The PDK used here is IHP SG13G2 with a modified .lib file: the timing, capacitance and power values were changed, while the .lef, .gds and wire RC files are unchanged. All results below are for the modified .lib, and differ from what the original PDK gives.

===== src/rtl/block_serial_subtractor_pkg.sv =====
// -----------------------------------------------------------------------------
// block_serial_subtractor_pkg
// Purpose : shared constants and FSM state encoding for the block-serial
//           subtractor and its slice sub-module.
// Contents: WIDTH_DEF / BLK_DEF default geometry, state_e encoding.
// -----------------------------------------------------------------------------
package block_serial_subtractor_pkg;

  localparam int WIDTH_DEF = 32;
  localparam int BLK_DEF   = 4;

  typedef enum logic [1:0] {
    IDLE = 2'b00,
    RUN  = 2'b01,
    DONE = 2'b10
  } state_e;

endpackage


===== src/rtl/block_serial_subtractor_sub_skip_block.sv =====
// -----------------------------------------------------------------------------
// sub_skip_block
// Purpose : combinational BLK-bit slice subtractor with borrow-skip.
//           d = a - b - bin (mod 2^BLK), computed as a + ~b + ~bin.
// Ports   : a, b  [BLK-1:0] in  - minuend / subtrahend slice
//           bin          in  - borrow from the less significant slice
//           d    [BLK-1:0] out - difference slice
//           bout         out - borrow to the more significant slice
// -----------------------------------------------------------------------------
module sub_skip_block
  import block_serial_subtractor_pkg::*;
#(
  parameter int BLK = BLK_DEF
) (
  input  logic [BLK-1:0] a,
  input  logic [BLK-1:0] b,
  input  logic           bin,
  output logic [BLK-1:0] d,
  output logic           bout
);

  logic [BLK:0]   sum_s;
  logic [BLK-1:0] prop_s;
  logic           skip_s;

  // Ripple sum of the slice and the block-propagate term.
  always_comb begin
    sum_s  = {1'b0, a} + {1'b0, ~b} + {{BLK{1'b0}}, ~bin};
    prop_s = a ^ ~b;
    skip_s = &prop_s;
  end

  // When every bit propagates (a == b) the incoming borrow passes straight
  // through, so the outgoing borrow does not wait on the ripple chain.
  always_comb begin
    d = sum_s[BLK-1:0];
    if (skip_s) begin
      bout = bin;
    end else begin
      bout = ~sum_s[BLK];
    end
  end

endmodule


===== src/rtl/block_serial_subtractor.sv =====
// -----------------------------------------------------------------------------
// block_serial_subtractor
// Purpose : computes A - B over WIDTH/BLK cycles, one BLK-bit slice per
//           cycle, least significant slice first, using a single shared
//           sub_skip_block.
// Ports   : clk            in  - clock, rising edge
//           rst            in  - synchronous active-high reset
//           start          in  - begin a subtraction (sampled in IDLE only)
//           A, B [WIDTH]   in  - minuend / subtrahend (captured on accept)
//           busy           out - high in RUN and DONE
//           done           out - one-cycle pulse, result valid
//           D    [WIDTH]   out - A - B mod 2^WIDTH (held until next DONE)
//           Bout           out - unsigned borrow (A < B)
//           V              out - signed overflow
//           Z              out - D == 0
// -----------------------------------------------------------------------------
module block_serial_subtractor
  import block_serial_subtractor_pkg::*;
#(
  parameter int WIDTH = WIDTH_DEF,
  parameter int BLK   = BLK_DEF
) (
  input  logic             clk,
  input  logic             rst,
  input  logic             start,
  input  logic [WIDTH-1:0] A,
  input  logic [WIDTH-1:0] B,
  output logic             busy,
  output logic             done,
  output logic [WIDTH-1:0] D,
  output logic             Bout,
  output logic             V,
  output logic             Z
);

  localparam int NBLK = WIDTH / BLK;
  localparam int IDXW = (NBLK > 1) ? $clog2(NBLK) : 1;

  state_e           state_q,  state_d;
  logic [WIDTH-1:0] a_q,      a_d;
  logic [WIDTH-1:0] b_q,      b_d;
  logic [WIDTH-1:0] acc_q,    acc_d;
  logic [IDXW-1:0]  idx_q,    idx_d;
  logic             borrow_q, borrow_d;
  logic             busy_q,   busy_d;
  logic             done_q,   done_d;
  logic [WIDTH-1:0] dout_q,   dout_d;
  logic             bout_q,   bout_d;
  logic             v_q,      v_d;
  logic             z_q,      z_d;

  int               base_s;
  logic [BLK-1:0]   slice_a_s;
  logic [BLK-1:0]   slice_b_s;
  logic [BLK-1:0]   slice_d_s;
  logic             slice_bout_s;
  logic             last_s;

  // Select the operand slice addressed by the block index.
  always_comb begin
    base_s    = int'(idx_q) * BLK;
    slice_a_s = a_q[base_s +: BLK];
    slice_b_s = b_q[base_s +: BLK];
    last_s    = (idx_q == IDXW'(NBLK - 1));
  end

  sub_skip_block #(
    .BLK (BLK)
  ) u_slice (
    .a    (slice_a_s),
    .b    (slice_b_s),
    .bin  (borrow_q),
    .d    (slice_d_s),
    .bout (slice_bout_s)
  );

  // Next-state, datapath and output-register update logic.
  always_comb begin
    state_d  = state_q;
    a_d      = a_q;
    b_d      = b_q;
    acc_d    = acc_q;
    idx_d    = idx_q;
    borrow_d = borrow_q;
    dout_d   = dout_q;
    bout_d   = bout_q;
    v_d      = v_q;
    z_d      = z_q;

    case (state_q)
      IDLE: begin
        if (start) begin
          a_d      = A;
          b_d      = B;
          acc_d    = {WIDTH{1'b0}};
          idx_d    = {IDXW{1'b0}};
          borrow_d = 1'b0;
          state_d  = RUN;
        end else begin
          state_d  = IDLE;
        end
      end
      RUN: begin
        acc_d[base_s +: BLK] = slice_d_s;
        borrow_d             = slice_bout_s;
        if (last_s) begin
          // Index wraps to zero explicitly so non-power-of-two block counts
          // also leave the counter clean for the next operation.
          idx_d   = {IDXW{1'b0}};
          state_d = DONE;
          dout_d  = acc_d;
          bout_d  = slice_bout_s;
          v_d     = (a_q[WIDTH-1] != b_q[WIDTH-1]) && (acc_d[WIDTH-1] != a_q[WIDTH-1]);
          z_d     = (acc_d == {WIDTH{1'b0}});
        end else begin
          idx_d   = idx_q + IDXW'(1);
          state_d = RUN;
        end
      end
      DONE: begin
        // start is deliberately not looked at here; the next operation is
        // accepted from IDLE on the following cycle.
        state_d = IDLE;
      end
      default: begin
        state_d = IDLE;
      end
    endcase

    busy_d = (state_d != IDLE);
    done_d = (state_d == DONE);
  end

  // State and datapath registers with synchronous reset.
  always_ff @(posedge clk) begin
    if (rst) begin
      state_q  <= IDLE;
      a_q      <= {WIDTH{1'b0}};
      b_q      <= {WIDTH{1'b0}};
      acc_q    <= {WIDTH{1'b0}};
      idx_q    <= {IDXW{1'b0}};
      borrow_q <= 1'b0;
      busy_q   <= 1'b0;
      done_q   <= 1'b0;
      dout_q   <= {WIDTH{1'b0}};
      bout_q   <= 1'b0;
      v_q      <= 1'b0;
      z_q      <= 1'b1;
    end else begin
      state_q  <= state_d;
      a_q      <= a_d;
      b_q      <= b_d;
      acc_q    <= acc_d;
      idx_q    <= idx_d;
      borrow_q <= borrow_d;
      busy_q   <= busy_d;
      done_q   <= done_d;
      dout_q   <= dout_d;
      bout_q   <= bout_d;
      v_q      <= v_d;
      z_q      <= z_d;
    end
  end

  assign busy = busy_q;
  assign done = done_q;
  assign D    = dout_q;
  assign Bout = bout_q;
  assign V    = v_q;
  assign Z    = z_q;

endmodule


===== config.mk =====
export PLATFORM = ihp-sg13g2
export DESIGN_NAME = block_serial_subtractor
export DESIGN_NICKNAME = d
export VERILOG_FILES = /design/src/rtl/block_serial_subtractor_pkg.sv /design/src/rtl/block_serial_subtractor_sub_skip_block.sv /design/src/rtl/block_serial_subtractor.sv
export SDC_FILE = /design/constraint.sdc
export NUM_CORES = 1
export LEC_CHECK = 0
export CORE_ASPECT_RATIO = 0.9
export CORE_MARGIN = 18
export CORE_UTILIZATION = 35
export CTS_CLUSTER_SIZE = 5
export DETAILED_ROUTE_END_ITERATION = 8
export DONT_BUFFER_PORTS = 1
export GPL_ROUTABILITY_DRIVEN = 0
export GPL_TIMING_DRIVEN = 0
export HOLD_SLACK_MARGIN = 0.06
export LIB_FILES = /design/modified/sg13g2_stdcell_typ_1p20V_25C.lib
export PLACE_DENSITY_LB_ADDON = 0.12
export SETUP_SLACK_MARGIN = 0.4
export SLEW_MARGIN = 20
export SYNTH_ARGS = -nofsm -noshare
export SYNTH_HDL_FRONTEND = slang
export SYNTH_SLANG_ARGS = --single-unit

===== constraint.sdc =====
create_clock -name clk -period 2.5 [get_ports clk]
set_clock_uncertainty 0.05 [all_clocks]
set_input_delay 0.25 -clock clk [delete_from_list [all_inputs] [get_ports clk]]
set_output_delay 0.25 -clock clk [all_outputs]
set_load 0.03 [all_outputs]

===== ihp-sg13g2_excerpts/config.mk =====
# Excerpt of ihp-sg13g2/config.mk
# The design's config.mk overrides what is set with ?=.
export DONT_USE_CELLS += \
sg13g2_lgcp_1 \
sg13g2_sighold \
sg13g2_slgcp_1 \
sg13g2_dfrbp_2
export IO_PLACER_V ?= Metal2
export IO_PLACER_H ?= Metal3
export CORE_MARGIN ?= 17.5
export PLACE_DENSITY ?= 0.65
export MIN_ROUTING_LAYER    ?= Metal2
export MAX_ROUTING_LAYER    ?= Metal5

===== ihp-sg13g2_excerpts/tech.lef =====
# Excerpt of ihp-sg13g2/lef/sg13g2_tech.lef
LAYER Metal1
  TYPE ROUTING ;
  DIRECTION HORIZONTAL ;
  PITCH 0.42 ;
  WIDTH 0.16 ;
END Metal1
LAYER Metal2
  TYPE ROUTING ;
  DIRECTION VERTICAL ;
  PITCH 0.48 ;
  WIDTH 0.20 ;
END Metal2
LAYER Metal3
  TYPE ROUTING ;
  DIRECTION HORIZONTAL ;
  PITCH 0.42 ;
  WIDTH 0.20 ;
END Metal3
LAYER Metal4
  TYPE ROUTING ;
  DIRECTION VERTICAL ;
  PITCH 0.48 ;
  WIDTH 0.20 ;
END Metal4
LAYER Metal5
  TYPE ROUTING ;
  DIRECTION HORIZONTAL ;
  PITCH 0.42 ;
  WIDTH 0.20 ;
END Metal5
# Excerpt of ihp-sg13g2/lef/sg13g2_stdcell.lef
SITE CoreSite
  CLASS CORE ;
  SIZE 0.48 BY 3.78 ;
END CoreSite

===== ihp-sg13g2_excerpts/setRC.tcl =====
# Excerpt of ihp-sg13g2/setRC.tcl
# Resistance in kohm and capacitance in pF, per um of wire. Final timing uses extracted values instead.
set_layer_rc -layer Metal2 -resistance 2.53519E-03 -capacitance 1.69121E-04
set_layer_rc -layer Metal3 -resistance 1.54329E-03 -capacitance 1.82832E-04
set_layer_rc -layer Metal4 -resistance 6.31424E-04 -capacitance 1.66454E-04
set_layer_rc -layer Metal5 -resistance 6.84051E-04 -capacitance 8.57431E-05
set_wire_rc -signal -resistance 2.07259E-03 -capacitance 1.73072E-04
set_wire_rc -clock -resistance 2.48603E-03 -capacitance 1.44812E-04

===== ihp-sg13g2_excerpts/modified/cells.lib =====
/* modified .lib: these are not the original PDK's values */
/* Excerpt of the modified library that the flow read. It holds, for a selection of cell families,
   the type with the most instances after synthesis (run 1). Some cells of the worst setup path
   after layout (run 1) are included. Some of that path's arcs have their delay table, with only the
   index points near the path's slews and loads. Where several tables fit an arc's edges, the
   slowest sets its delay; tables that set no delay on this path are left out. The other tables are
   samples, cut to their first index points. Everything else is left out. */
/* /design/modified/sg13g2_stdcell_typ_1p20V_25C.lib (modified) */
library (sg13g2_stdcell_typ_1p20V_25C) {
  delay_model : table_lookup;
  capacitive_load_unit (1,pf);
  leakage_power_unit : "1pW";
  time_unit : "1ns";
  voltage_unit : "1V";
  nom_voltage : 1.2;
  power_lut_template (POWER_7x7ds1) {
    variable_1 : input_transition_time;
    variable_2 : total_output_net_capacitance;
  }
  lu_table_template (TIMING_DELAY_7x7ds1) {
    variable_1 : input_net_transition;
    variable_2 : total_output_net_capacitance;
  }
  power_lut_template (passive_POWER_7x1ds1) {
    variable_1 : input_transition_time;
  }
  cell (sg13g2_a21oi_1) {
    area : 9.072;
    cell_leakage_power : 171.716;
    pin (Y) {
      direction : "output";
      function : "!((A1*A2)+B1)";
      timing () {
        related_pin : "A1";
        timing_sense : negative_unate;
        timing_type : combinational;
        cell_rise (TIMING_DELAY_7x7ds1) {
          index_1 ("0.0966, 0.174");
          index_2 ("0.001, 0.0234");
          values ( \
            "0.098801, 0.28718", \
            "0.117962, 0.324295" \
          );
        }
      }
      internal_power () {
        related_pin : "B1";
        rise_power (POWER_7x7ds1) {
          index_1 ("0.0186, 0.0966");
          index_2 ("0.001, 0.0234");
          values ( \
            "0.00235911, 0.00282981", \
            "0.00229658, 0.00256801" \
          );
        }
      }
    }
    pin (A1) {
      direction : "input";
      capacitance : 0.00358656;
    }
    pin (A2) {
      direction : "input";
      capacitance : 0.00362889;
    }
    pin (B1) {
      direction : "input";
      capacitance : 0.00342517;
    }
  }
  cell (sg13g2_and2_1) {
    area : 9.072;
    cell_leakage_power : 218.8;
    pin (X) {
      direction : "output";
      function : "(A*B)";
      timing () {
        related_pin : "A";
        timing_sense : positive_unate;
        timing_type : combinational;
        cell_rise (TIMING_DELAY_7x7ds1) {
          index_1 ("0.0186, 0.0966, 0.174");
          index_2 ("0.001, 0.0234, 0.039");
          values ( \
            "0.0696124, 0.141836, 0.187724", \
            "0.103412, 0.176657, 0.222466", \
            "0.125592, 0.199705, 0.24575" \
          );
        }
      }
    }
    pin (A) {
      direction : "input";
      capacitance : 0.00284767;
    }
    pin (B) {
      direction : "input";
      capacitance : 0.00284045;
    }
  }
  cell (sg13g2_buf_1) {
    area : 7.2576;
    cell_leakage_power : 155.547;
    pin (X) {
      direction : "output";
      function : "A";
    }
    pin (A) {
      direction : "input";
      capacitance : 0.00221812;
    }
  }
  cell (sg13g2_buf_2) {
    area : 9.072;
    pin (X) {
      direction : "output";
      function : "A";
      timing () {
        related_pin : "A";
        timing_sense : positive_unate;
        timing_type : combinational;
        cell_rise (TIMING_DELAY_7x7ds1) {
          index_1 ("0.0186, 0.0966, 0.174");
          index_2 ("0.001, 0.0468");
          values ( \
            "0.0543863, 0.122416", \
            "0.0907031, 0.159781", \
            "0.114201, 0.184716" \
          );
        }
      }
    }
    pin (A) {
      direction : "input";
      capacitance : 0.00256687;
    }
  }
  cell (sg13g2_dfrbpq_1) {
    area : 48.9888;
    cell_leakage_power : 607.514;
    pin (Q) {
      direction : "output";
      function : "IQ";
    }
    pin (CLK) {
      direction : "input";
      capacitance : 0.00373907;
      internal_power () {
        rise_power (passive_POWER_7x1ds1) {
          index_1 ("0.0186, 0.0966, 0.174");
          values ( \
            "0.01889, 0.0182295, 0.0182746" \
          );
        }
      }
    }
    pin (D) {
      direction : "input";
      capacitance : 0.00191649;
    }
    pin (RESET_B) {
      direction : "input";
      capacitance : 0.00686699;
    }
    ff (IQ,IQN) {
      clear : "RESET_B'";
      clocked_on : "CLK";
      next_state : "D";
    }
  }
  cell (sg13g2_dfrbpq_2) {
    area : 50.8032;
    pin (Q) {
      direction : "output";
      function : "IQ";
      timing () {
        related_pin : "CLK";
        timing_sense : non_unate;
        timing_type : rising_edge;
        cell_rise (TIMING_DELAY_7x7ds1) {
          index_1 ("0.0186, 0.0966");
          index_2 ("0.001, 0.0468");
          values ( \
            "0.239495, 0.34212", \
            "0.29319, 0.395803" \
          );
        }
      }
    }
    pin (CLK) {
      direction : "input";
      capacitance : 0.00375173;
    }
    pin (D) {
      direction : "input";
      capacitance : 0.00192143;
    }
    pin (RESET_B) {
      direction : "input";
      capacitance : 0.00692647;
    }
    ff (IQ,IQN) {
      clear : "RESET_B'";
      clocked_on : "CLK";
      next_state : "D";
    }
  }
  cell (sg13g2_inv_1) {
    area : 5.4432;
    cell_leakage_power : 122.226;
    pin (Y) {
      direction : "output";
      function : "!(A)";
      timing () {
        related_pin : "A";
        timing_sense : negative_unate;
        timing_type : combinational;
        cell_rise (TIMING_DELAY_7x7ds1) {
          index_1 ("0.0186, 0.0966, 0.174");
          index_2 ("0.001, 0.0234, 0.039");
          values ( \
            "0.0217986, 0.0899907, 0.135825", \
            "0.0422234, 0.135022, 0.182683", \
            "0.0524269, 0.170692, 0.223911" \
          );
        }
      }
    }
    pin (A) {
      direction : "input";
      capacitance : 0.00278143;
    }
  }
  cell (sg13g2_mux2_1) {
    area : 18.144;
    cell_leakage_power : 527.165;
    pin (X) {
      direction : "output";
      function : "(!S*A0)+(S*A1)";
    }
    pin (A0) {
      direction : "input";
      capacitance : 0.00328105;
    }
    pin (A1) {
      direction : "input";
      capacitance : 0.00340384;
    }
    pin (S) {
      direction : "input";
      capacitance : 0.00595937;
    }
  }
  cell (sg13g2_mux2_2) {
    area : 19.9584;
    pin (X) {
      direction : "output";
      function : "(!S*A0)+(S*A1)";
      timing () {
        related_pin : "A1";
        timing_sense : positive_unate;
        timing_type : combinational;
        cell_fall (TIMING_DELAY_7x7ds1) {
          index_1 ("0.0186, 0.0966, 0.174");
          index_2 ("0.001, 0.0468");
          values ( \
            "0.137003, 0.240564", \
            "0.175851, 0.27982", \
            "0.20828, 0.314621" \
          );
        }
      }
    }
    pin (A0) {
      direction : "input";
      capacitance : 0.00327105;
    }
    pin (A1) {
      direction : "input";
      capacitance : 0.00339282;
    }
    pin (S) {
      direction : "input";
      capacitance : 0.00594977;
    }
  }
  cell (sg13g2_nand2_1) {
    area : 7.2576;
    cell_leakage_power : 164.929;
    pin (Y) {
      direction : "output";
      function : "!(A*B)";
      internal_power () {
        related_pin : "B";
        rise_power (POWER_7x7ds1) {
          index_1 ("0.0186, 0.0966");
          index_2 ("0.001, 0.0234");
          values ( \
            "0.00314577, 0.0033837", \
            "0.00289975, 0.00316417" \
          );
        }
      }
    }
    pin (A) {
      direction : "input";
      capacitance : 0.00282821;
    }
    pin (B) {
      direction : "input";
      capacitance : 0.00291856;
    }
  }
  cell (sg13g2_nand3_1) {
    area : 9.072;
    pin (Y) {
      direction : "output";
      function : "!(A*B*C)";
      timing () {
        related_pin : "A";
        timing_sense : negative_unate;
        timing_type : combinational;
        cell_fall (TIMING_DELAY_7x7ds1) {
          index_1 ("0.0186, 0.0966");
          index_2 ("0.001, 0.0234");
          values ( \
            "0.0540334, 0.221699", \
            "0.0853873, 0.26701" \
          );
        }
      }
    }
    pin (A) {
      direction : "input";
      capacitance : 0.00282217;
    }
    pin (B) {
      direction : "input";
      capacitance : 0.0029493;
    }
    pin (C) {
      direction : "input";
      capacitance : 0.00291959;
    }
  }
  cell (sg13g2_nor2_1) {
    area : 7.2576;
    cell_leakage_power : 104.484;
    pin (Y) {
      direction : "output";
      function : "!(A+B)";
    }
    pin (A) {
      direction : "input";
      capacitance : 0.00392248;
    }
    pin (B) {
      direction : "input";
      capacitance : 0.00376559;
    }
  }
  cell (sg13g2_nor4_2) {
    area : 21.7728;
    pin (Y) {
      direction : "output";
      function : "!(A+B+C+D)";
      timing () {
        related_pin : "A";
        timing_sense : negative_unate;
        timing_type : combinational;
        cell_fall (TIMING_DELAY_7x7ds1) {
          index_1 ("0.0186, 0.0966, 0.174");
          index_2 ("0.001, 0.0468, 0.078");
          values ( \
            "0.0375833, 0.114488, 0.163109", \
            "0.0834896, 0.179487, 0.230467", \
            "0.11162, 0.230868, 0.288944" \
          );
        }
      }
    }
    pin (A) {
      direction : "input";
      capacitance : 0.00742896;
    }
    pin (B) {
      direction : "input";
      capacitance : 0.00737514;
    }
    pin (C) {
      direction : "input";
      capacitance : 0.00731696;
    }
    pin (D) {
      direction : "input";
      capacitance : 0.00713882;
    }
  }
  cell (sg13g2_o21ai_1) {
    area : 9.072;
    cell_leakage_power : 145.636;
    pin (Y) {
      direction : "output";
      function : "!((A1+A2)*B1)";
      timing () {
        related_pin : "A1";
        timing_sense : negative_unate;
        timing_type : combinational;
        cell_rise (TIMING_DELAY_7x7ds1) {
          index_1 ("0.0186, 0.0966, 0.174");
          index_2 ("0.001, 0.0234, 0.039");
          values ( \
            "0.0641678, 0.214682, 0.317745", \
            "0.0915344, 0.245791, 0.349125", \
            "0.109329, 0.272414, 0.376127" \
          );
        }
      }
    }
    pin (A1) {
      direction : "input";
      capacitance : 0.00414701;
    }
    pin (A2) {
      direction : "input";
      capacitance : 0.00410894;
    }
    pin (B1) {
      direction : "input";
      capacitance : 0.00394784;
    }
  }
  cell (sg13g2_or2_1) {
    area : 9.072;
    cell_leakage_power : 170.045;
    pin (X) {
      direction : "output";
      function : "(A+B)";
      timing () {
        related_pin : "A";
        timing_sense : positive_unate;
        timing_type : combinational;
        cell_rise (TIMING_DELAY_7x7ds1) {
          index_1 ("0.0186, 0.0966");
          index_2 ("0.001, 0.0234");
          values ( \
            "0.062567, 0.135799", \
            "0.103819, 0.177631" \
          );
        }
      }
    }
    pin (A) {
      direction : "input";
      capacitance : 0.00246875;
    }
    pin (B) {
      direction : "input";
      capacitance : 0.00229712;
    }
  }
  cell (sg13g2_tiehi) {
    area : 7.2576;
    cell_leakage_power : 95.8091;
    pin (L_HI) {
      direction : "output";
      function : "1";
    }
  }
  cell (sg13g2_xnor2_1) {
    area : 14.5152;
    cell_leakage_power : 200.61;
    pin (Y) {
      direction : "output";
      function : "!(A^B)";
      timing () {
        related_pin : "A";
        timing_sense : positive_unate;
        timing_type : combinational;
        when : "B";
        cell_rise (TIMING_DELAY_7x7ds1) {
          index_1 ("0.0966, 0.174, 0.3294");
          index_2 ("0.001, 0.0234");
          values ( \
            "0.148591, 0.247208", \
            "0.1789, 0.279106", \
            "0.222707, 0.326079" \
          );
        }
      }
    }
    pin (A) {
      direction : "input";
      capacitance : 0.00787051;
    }
    pin (B) {
      direction : "input";
      capacitance : 0.00712363;
    }
  }
}

# results with the modified .lib
* Use of the excerpt's cells after synthesis (run 1) *
cells by type
  cell type         number  area of all instances (µm²)
  nand2_1           206     1495.1
  dfrbpq_1          137     6711.5
  a21oi_1           123     1115.9
  nor2_1            55      399.2
  buf_1             47      341.1
  o21ai_1           39      353.8
  nand3_1           18      163.3
  mux2_1            15      272.2
  xnor2_1           5       72.6
  or2_1             5       45.4
  and2_1            4       36.3
  inv_1             4       21.8
  nor4_2            2       43.5
  buf_2             2       18.1
  tiehi             1       7.3
  other types (22)  96      1470.6
  total             759     12567.5

* Worst setup path after layout (run 1), arc by arc *
Loads are pin plus wire capacitance. Wire resistance can move a delay away from a plain table lookup.

start of the path
  kind = reg2reg
  launch clock arrival = 0.3494 ns

arcs
  cell type  pins      edges         wire delay to the input (ns)  input transition (ns)  fanout  load capacitance (pF)  cell delay (ns)  output arrival (ns)
  dfrbpq_2   CLK -> Q  rise -> rise  0.0000                        0.0236                 2       0.0221                 0.2902           0.6396
  buf_16     A -> X    rise -> rise  0.0001                        0.0812                 2       0.0235                 0.0879           0.7277
  buf_16     A -> X    rise -> rise  0.0003                        0.0220                 6       0.0765                 0.0690           0.7970
  buf_16     A -> X    rise -> rise  0.0032                        0.0312                 2       0.0224                 0.0643           0.8645
  buf_16     A -> X    rise -> rise  0.0002                        0.0195                 7       0.0671                 0.0669           0.9317
  mux4_1     S1 -> X   rise -> fall  0.0004                        0.0286                 1       0.0139                 0.1846           1.1167
  mux2_2     A1 -> X   fall -> fall  0.0003                        0.0837                 2       0.0163                 0.2040           1.3209
  nor3_2     A -> Y    fall -> rise  0.0003                        0.0646                 1       0.0070                 0.1520           1.4731
  buf_2      A -> X    rise -> rise  0.0001                        0.1157                 3       0.0229                 0.1296           1.6028
  nor4_2     A -> Y    rise -> fall  0.0002                        0.0570                 1       0.0085                 0.0743           1.6773
  nor4_2     B -> Y    fall -> rise  0.0001                        0.0689                 2       0.0154                 0.2851           1.9625
  xnor2_1    A -> Y    rise -> rise  0.0002                        0.2527                 1       0.0035                 0.2124           2.1752
  buf_2      A -> X    rise -> rise  0.0000                        0.1192                 2       0.0153                 0.1191           2.2944
  buf_1      A -> X    rise -> rise  0.0001                        0.0433                 1       0.0032                 0.0648           2.3592
  buf_2      A -> X    rise -> rise  0.0000                        0.0234                 1       0.0098                 0.0696           2.4289
  buf_8      A -> X    rise -> rise  0.0001                        0.0301                 2       0.0211                 0.0671           2.4961
  nand3_1    A -> Y    rise -> fall  0.0005                        0.0234                 1       0.0043                 0.0809           2.5775
  a21oi_1    A1 -> Y   fall -> rise  0.0000                        0.1468                 1       0.0035                 0.1335           2.7110

end of the path
  data arrival time = 2.7110 ns
  required time = 2.6130 ns
  path slack = -0.0981 ns

# results with the modified .lib
==> results of run 1 <==
-- metal layers --
layer   wire, um  global-route usage (%)  up-vias
Metal2     15900                    19.6     2850
Metal4      1090                   0.339        2
Metal3     16300                    15.8      137
Metal1         -                       -     3328
Metal5        33                       0        -
-- registers in the layout, indices dropped and copies added, names as in the netlist --
| signal | cells |
|---|---|
| D | 32 |
| a_q | 32 |
| b_q | 32 |
| acc_q | 31 |
| idx_q | 3 |
| state_q | 2 |
| Bout | 1 |
| V | 1 |
| Z | 1 |
| borrow_q | 1 |
| busy | 1 |
-- per-stage QoR --
| step | hold slack (ns) | total power [mW] | util [%] |
|---|---|---|---|
| finish | 0.221 | 8.95 | 50.8 |
| global route | 0.219 | 9.15 | 50.8 |
| CTS | 0.192 | 8.93 | 49.1 |
| detailed placement | 0.368 | 5.73 | 39.3 |
| global placement | 0.363 | 5.71 | 38.3 |
| floorplan | 0.356 | 5.59 | - |
-- layout make-up --
type,instances,area (um^2),area share (%)
multi-input combinational,557,5390,29.9
tie,137,994,5.53
sequential,137,6720,37.3
clock buffer,59,1640,9.13
inverter,7,47.2,0.262
buffer,57,737,4.09
timing repair buffer,181,2470,13.7
-- worst max path at each step --
stage,end,cells past startpoint
floorplan,V$_SDFFE_PP0P_,9
global placement,V$_SDFFE_PP0P_,9
detailed placement,V$_SDFFE_PP0P_,13
CTS,acc_q[7]$_SDFFE_PP0P_,15
global route,acc_q[7]$_SDFFE_PP0P_,19
finish,acc_q[7]$_SDFFE_PP0P_,17
-- cells in the mapped netlist (5+ instances only) --
library cell	number
o21ai_1	39
nand3_1	18
nand2b_1	13
nor3_1	9
or2_1	5
dfrbpq_1	137
nor2_1	55
a21oi_1	123
a22oi_1	22
mux2_1	15
nand2_1	206
mux4_1	9
xnor2_1	5
buf_1	47
-- logic make-up after synthesis --
family / after synthesis / share of synthesized area (%)
compound gates: 188 / 14.0
xor+xnor: 8 / 0.924
buf+inv: 64 / 5.36
flops: 137 / 53.4
mux: 24 / 4.89
other cells: 1 / 0.0577
simple gates: 337 / 21.4
-- power breakdown --
part	total [mW]	switching (mW)	internal (mW)
logic	0.681	0.338	0.343
registers	5.26	0.0329	5.22
clock network	3.01	0.897	2.11
total	8.95	1.27	7.68
-- worst max-delay path: cells and delay by family, from the launching register on --
kind	cells	cell delay [ns]
flops	1	0.29
simple gates	4	0.59
xor+xnor	1	0.21
buf+inv	9	0.74
compound gates	1	0.13
mux	2	0.38
-- repair_timing --
| item | CTS | global route |
|---|---|---|
| setup buffers | 47 | 20 |
| pin swaps | 44 | 32 |
| endpoints found under the hold margin | 64 | 0 |
| endpoints found under the setup margin | 70 | 104 |
| hold buffers | 64 | 0 |
| gates resized for setup | 75 | 61 |
==> results.cfg, run 1 <==
[power]
irDropWorstVdd_uv = 11100
p_per_area_mw_per_mm2 = 497
leakagePower_nw = 1940

[timing]
fmax_ghz = 0.385
slew_violations = 0
fin_crit_ns = 2.60
tightestPinTransition_ns = 0.765
max_slew_margin_pct = 69.5
final.setup.worst_slack_ns = -0.0981
period_share_pct = 104
drv_fanout = 2
fin_tns_setup_ns = -0.852
setup_violations = 19
hold_viol = 0
rsz0062_at_grt = true

[yosys]
synth_flop_cell = dfrbpq_1
ys_seq_elements = 137
yosys.area.top_type = dfrbpq_1
synth_warnings = 1
synth_cell_types = 37
yosys.area.top_type_share_pct = 53.4
syn-cell-area_mm2 = 0.0126
syn_inst = 759
synth_area_leaders = dfrbpq_1 53%, nand2_1 12%, a21oi_1 8.9%, nor2_1 3.2%, o21ai_1 2.8%
syn_area_per_cell_um2 = 16.6
synth_seq_area_share_pct = 53.4

[placed_design]
post-place-ws_ns = -1.12
place_area_mm2 = 0.0139
dp_hpwl_um = 24800
dp.cells = 944
portBuffers = 0

[die]
design.core.area_mm2 = 0.0354
die_x_um = 236
ios = 104
dieArea_mm2 = 0.0509
nWellTaps = 0
rows = 47
initial_core_util_pct = 35.5
die_h_um = 216

[cells_and_area]
areaGrowthSynthToFinish_pct = 43.2
layout-drive-gt1-share_pct = 16.6
mostFrequentLayoutCells = 194 x nand2_1, 137 x tiehi, 133 x dfrbpq_1
num_antenna_cells = 0
design_area_mm2 = 0.0180
nets = 1194
fin_cells = 1135
fillers = 2048
final_common_cell = nand2_1

[global_route]
grt_pass1_vias = 6733
grt_use_total_pct = 8.85
grt_pass1_wl_um = 49200
overflow = 0
antenna_found_initial = 0
grt_max_degree = 17

[worst_setup_path]
worstPathArrival_ns = 2.71
r2r_slack_ns = -0.1
r2r-start = idx_q[1]$_SDFFE_PP0P_
end_kind = flop
path_common_cell = buf_16
worstPathCellList = buf_16, buf_16, buf_16, buf_16, mux4_1, mux2_2, nor3_2, buf_2, nor4_2, nor4_2, xnor2_1, buf_2, buf_1, buf_2, buf_8, nand3_1, a21oi_1
critPathMaxStageDelay_ns = 0.29
worstSetupPathType = flop to flop
cp.required_ns = 2.61
timing.rr.end = acc_q[7]$_SDFFE_PP0P_
worstSetupStartpointType = flop
r2r_cells = 17
crit_start = idx_q[1]$_SDFFE_PP0P_
timing.critical_path.slowest_stage_cell = dfrbpq_2
cp_max_fo = 7

[clocking]
clk_pin_slew_worst_paths_ns = 0.03
clock-sinks = 137
clkLatencyLatePin_ns = 0.36
cts-root-buf = buf_8
cts_tree = done
cts_buffers = 49
ctsHtreeMaxLevel = 5
cts_buffer_depth = 3

[run]
drv_cap = 0

[hold_path]
whs_path_depth = 3
hold_class = primary input to flop
holdPathEnd = D[26]$_SDFFE_PP0P_
worstHoldStart = rst

[drt]
vias_per_cell = 5.57
drcViolationCount = 0
wl_um = 33400
drt_iter0_drc = 266
drtAntennaViolNets = 0
via_count = 6317
wl_per_cell_um = 29.4
drt_first_pass_iters = 4

[run_status]
status = finished with violations
violations = fanout limit, setup timing
Power figures use the tool's default switching activity.
==> run 2: changes to the inputs <==
- CORE_ASPECT_RATIO: 0.9 -> 0.75
- CORE_MARGIN: 18 -> 24
# results with the modified .lib
==> run 2 against run 1 <==
Compared with the run above: the run still ends with fanout limit, setup timing unresolved; clock power about the same; sequential share of layout area is 0.47 points higher; largest cell class unchanged; critical path type unchanged; sequential cell count is the same; register-to-register slack improved by 0.06 ns; cell count rose by 0.18%; die area is 11% higher; routed wire length rose by 1.4%; global-route usage down 0.97 points; combinational power about the same; critical path depth increased by 2; largest power group unchanged; non-clock buffer count increased by 2.
==> results.cfg, run 2 (synthesized netlist as in run 1, its figures left out) <==
[global_route]
grt_pass1_vias = 6599
overflow = 0
antenna_found_initial = 0
grt_pass1_wl_um = 49900
grt_use_total_pct = 7.88
grt_max_degree = 17

[power]
irDropWorstVdd_uv = 12400
p_switching_mw = 1.28
internal-power_mw = 7.67
leakagePower_nw = 1890
seqPwrFrac_pct = 58.7
comb_power_share_pct = 7.6
swShare_pct = 14.3
design_power_total_mw = 8.95
p_per_area_mw_per_mm2 = 504
power_frac_clock_pct = 33.7

[drt]
drtAntennaViolNets = 0
vias_per_cell = 5.47
drcViolationCount = 0
via_count = 6222
wl_um = 33900
drt_iter0_drc = 255
drt_first_pass_iters = 4
wl_per_cell_um = 29.8

[worst_setup_path]
worstPathArrival_ns = 2.65
worstSetupStartpointType = flop
r2r_slack_ns = -0.04
end_kind = flop
cp_max_fo = 8
cp.required_ns = 2.61
worstSetupPathType = flop to flop

[timing]
fin_crit_ns = 2.54
rsz0062_at_grt = true
fmax_ghz = 0.394
max_slew_margin_pct = 71.4
whs_ns = 0.259
final.setup.worst_slack_ns = -0.0368
tightestPinTransition_ns = 0.717
period_share_pct = 101
hold_viol = 0
setup_violations = 6
fin_tns_setup_ns = -0.107
slew_violations = 0
drv_fanout = 1

[die]
die_h_um = 212
rows = 42
nWellTaps = 0
design.core.area_mm2 = 0.0347
initial_core_util_pct = 36.2
dieArea_mm2 = 0.0566
die_x_um = 267
ios = 104

[run_status]
violations = fanout limit, setup timing
status = finished with violations

[clocking]
cts_buffers = 49
clock-sinks = 137
ctsHtreeMaxLevel = 5
clk_pin_slew_worst_paths_ns = 0.03
cts_buffer_depth = 3
cts-root-buf = buf_8
clkLatencyLatePin_ns = 0.36
cts_tree = done

[placed_design]
dp.cells = 946
dp_hpwl_um = 25800
portBuffers = 0
place_area_mm2 = 0.0139

[cells_and_area]
nets = 1196
design_area_mm2 = 0.0178
fin_cells = 1137
final_common_cell = nand2_1
mostFrequentLayoutCells = 199 x nand2_1, 137 x tiehi, 133 x dfrbpq_1
num_antenna_cells = 0
layout-drive-gt1-share_pct = 15.6
areaGrowthSynthToFinish_pct = 41.4

[hold_path]
hold_class = primary input to flop

[run]
drv_cap = 0
## run 2: cell types whose count changed in the layout (fill, tap and decap cells not counted), moves of 5 or more
cell	before	now
buf_1	109	118
buf_16	29	24
nand2_1	194	199
nand2_2	15	10
## run 2: through the flow
step                      utilization [%]  worst slack (ns)
after floorplan                         -           -0.0688
after global placement               39.1            -0.774
after detailed placement             40.2             -1.17
after CTS                            50.4           0.00240
after global routing                 51.2            -0.190
final                                51.2           -0.0368
## run 2: cell type report
type | count | area [um^2]
Sequential cell | 137 | 6720
Clock buffer | 59 | 1640
Fill cell | 1988 | 16900
Tie cell | 137 | 994
Multi-Input combinational cell | 557 | 5370
Inverter | 7 | 56.2
Buffer | 57 | 668
Timing Repair Buffer | 183 | 2320
## run 2: power groups by stage
stage | Sequential (mW) | Combinational (mW) | Clock [mW]
after CTS | 5.26 | 0.632 | 3.05
after global placement | 5.30 | 0.409 | 0
after detailed placement | 5.30 | 0.440 | 0
final | 5.26 | 0.681 | 3.02
after floorplan | 5.28 | 0.309 | 0
after global routing | 5.26 | 0.731 | 3.15
## run 2: final timing paths
check / startpoint / endpoint / depth (start not counted)
setup / recovery: idx_q[2]$_SDFFE_PP0P_ / acc_q[22]$_SDFFE_PP0P_ / 19
hold / removal: rst / D[26]$_SDFFE_PP0P_ / 3
setup reg to reg: idx_q[2]$_SDFFE_PP0P_ / acc_q[22]$_SDFFE_PP0P_ / 19
hold reg to reg: b_q[6]$_SDFFE_PP0P_ / b_q[6]$_SDFFE_PP0P_ / 2
## run 2: what timing repair did
action,CTS,global route
endpoints found under the hold margin,64,0
cloned,0,0
hold buffers,64,0
endpoints found under the setup margin,69,63
gates resized for setup,75,37
pin swaps,38,20
setup buffers,53,15
## run 2: metal layers
| layer | global-route usage (%) | vias to the layer above | wire length, um |
|---|---|---|---|
| Metal4 | 0.0153 | 2 | 605 |
| Metal5 | 0 | - | 23 |
| Metal2 | 17.1 | 2794 | 16100 |
| Metal3 | 14.6 | 99 | 17100 |
| Metal1 | - | 3327 | - |
## run 2: worst max-delay path, cell delays in order (launching register included)
cell,delay (ns)
dfrbpq_2,0.30
buf_16,0.09
buf_16,0.06
buf_16,0.07
mux2_1,0.19
a22oi_1,0.13
buf_2,0.12
buf_2,0.08
o21ai_1,0.06
buf_2,0.10
buf_1,0.08
o21ai_1,0.10
nor2b_2,0.18
xnor2_1,0.22
buf_1,0.12
buf_1,0.06
buf_1,0.06
buf_2,0.08
a22oi_1,0.08
nor2_1,0.11
==> run 3: changes to the inputs <==
- CORE_ASPECT_RATIO: 0.75 -> 2
- HOLD_SLACK_MARGIN: 0.06 -> 0.03
- TNS_END_PERCENT: unset -> 10
# results with the modified .lib
==> run 3 against run 2 <==
Compared with the run above: the flow still finishes with violations (fanout limit, setup timing); clock-buffer cell count down 1; setup slack worse by 0.079 ns; routed wire length down 2.0%; core utilization down 2.0 points; hold slack worse by 0.22 ns; combinational power down 7.2%; design area down 1.7%; global-route usage about the same; via count up 2.8%; fmax down 3.0%; critical endpoint is now acc_q[3]$_SDFFE_PP0P_; largest power group unchanged; highest routed layer unchanged.
==> results.cfg, run 3 (synthesized netlist as in run 1, its figures left out) <==
[run_status]
status = finished with violations
violations = fanout limit, setup timing

[drt]
drcViolationCount = 0
drtAntennaViolNets = 0
drt_iter0_drc = 417
vias_per_cell = 5.78
wl_um = 33200
drt_first_pass_iters = 4
wl_per_cell_um = 30.0
via_count = 6399

[worst_setup_path]
path_common_cell = buf_16
worstSetupPathType = flop to flop
end_kind = flop
crit_start = idx_q[1]$_SDFFE_PP0P_
worstSetupStartpointType = flop
r2r-start = idx_q[1]$_SDFFE_PP0P_
worstPathArrival_ns = 2.72
critPathTopFamily = buffers and inverters
critPathMaxStageDelay_ns = 0.29
path_buf_inv = 8
cp_max_fo = 6
cp.required_ns = 2.60
worstPathCellList = buf_16, buf_16, buf_16, and2_1, a21oi_2, mux4_1, a21oi_2, buf_4, nor4_2, nor4_2, xnor2_1, buf_2, buf_1, buf_8, buf_8, nand3_1, a21oi_1
timing.critical_path.slowest_stage_cell = dfrbpq_2

[clocking]
clk_pin_slew_worst_paths_ns = 0.03
ctsHtreeMaxLevel = 5
cts_buffers = 49
cts_buffer_depth = 3
clkLatencyLatePin_ns = 0.36
cts_tree = done
cts-root-buf = buf_8
clock-sinks = 137

[cells_and_area]
num_antenna_cells = 0
mostFrequentLayoutCells = 201 x nand2_1, 137 x tiehi, 133 x dfrbpq_1
multi_input_area_mm2 = 0.00529
fillers = 2086
nets = 1168
utilization_pct = 49.3
regArea_mm2 = 0.00672
layout-drive-gt1-share_pct = 14.1
final_common_cell = nand2_1
areaGrowthSynthToFinish_pct = 38.9
fin_cells = 1108

[timing]
rsz0062_at_grt = true
final.setup.worst_slack_ns = -0.116
fin_tns_setup_ns = -0.943
drv_fanout = 1
hold_viol = 0
max_slew_margin_pct = 71.3
slew_violations = 0
fin_crit_ns = 2.62
whs_ns = 0.0433
setup_violations = 11
period_share_pct = 105
tightestPinTransition_ns = 0.720
fmax_ghz = 0.382

[die]
die_x_um = 182
die_h_um = 316
nWellTaps = 0
rows = 70
dieArea_mm2 = 0.0575
initial_core_util_pct = 35.5
design.core.area_mm2 = 0.0354
ios = 104

[power]
swShare_pct = 14.2
p_switching_mw = 1.26
irDropWorstVdd_uv = 10600
leakagePower_nw = 1980
seqPwrFrac_pct = 59.1
p_per_area_mw_per_mm2 = 509
internal-power_mw = 7.63
comb_power_share_pct = 7.1
power_frac_clock_pct = 33.8

[global_route]
grt_max_degree = 17
grt_pass1_vias = 6265
busiest_layer = Metal2
grt_use_metal2_pct = 22.8
grt_use_total_pct = 7.85
grt_use_metal3_pct = 9.85
antenna_found_initial = 0
grtUsagemetal4_pct = 0.385
grt_pass1_wl_um = 48400
overflow = 0

[hold_path]
hold_class = primary input to flop
worstHoldStart = B[23]

[placed_design]
dp.cells = 943
portBuffers = 0
dp_hpwl_um = 25700

[run]
drv_cap = 0
[run 3: worst reg2reg max path, delay by kind of cell, from the launching register on]
kind / cells / stage delay (ns)
multiplexers: 1 / 0.24
AND/OR/NAND/NOR: 4 / 0.55
flip-flops: 1 / 0.29
XOR/XNOR: 1 / 0.21
buffers and inverters: 8 / 0.71
AO/OA/AOI/OAI: 3 / 0.36
[run 3: area by class of cell]
type / count / area share (%)
flip-flops and latches: 137 / 38.5
multi-input cells: 557 / 30.3
repair buffers: 155 / 12.0
clock buffers: 58 / 9.36
tie cells: 137 / 5.69
plain buffers: 57 / 3.91
inverters: 7 / 0.281
[run 3: stage by stage]
step	power [mW]	cell area (um^2)	setup slack, ns
after floorplan	5.59	13600	-0.0797
after global placement	5.71	13600	-0.790
after detailed placement	5.73	13900	-0.969
after CTS	8.88	17200	-0.116
after global routing	9.11	17500	-0.268
final	8.90	17500	-0.116
[run 3: final timing paths]
| path | slack (ns) | cells after the start | end |
|---|---|---|---|
| worst max register to register | -0.12 | 17 | acc_q[3]$_SDFFE_PP0P_ |
| worst min register to register | 0.39 | 2 | a_q[5]$_SDFFE_PP0P_ |
| worst max-delay path | -0.12 | 17 | acc_q[3]$_SDFFE_PP0P_ |
| worst min-delay path | 0.04 | 2 | b_q[23]$_SDFFE_PP0P_ |
[run 3: what timing repair did]
item / 4_1_cts / 5_1_grt
setup endpoints to repair: 76 / 83
resized for setup: 57 / 33
hold buffers: 63 / 0
setup buffers: 32 / 9
pin swaps: 25 / 35
hold endpoints to repair: 63 / 0
[run 3: per-layer routing]
metal | up-vias | routed length, um
Metal3 | 218 | 11800
Metal1 | 3270 | -
Metal4 | 2 | 1750
Metal2 | 2909 | 19600
Metal5 | - | 12
[run 3: power groups by stage]
stage / registers [mW] / logic (mW) / clock network, mW
finish: 5.26 / 0.632 / 3.01
global route: 5.26 / 0.682 / 3.17
CTS: 5.26 / 0.585 / 3.04
detailed placement: 5.30 / 0.437 / 0
global placement: 5.30 / 0.410 / 0
floorplan: 5.28 / 0.309 / 0
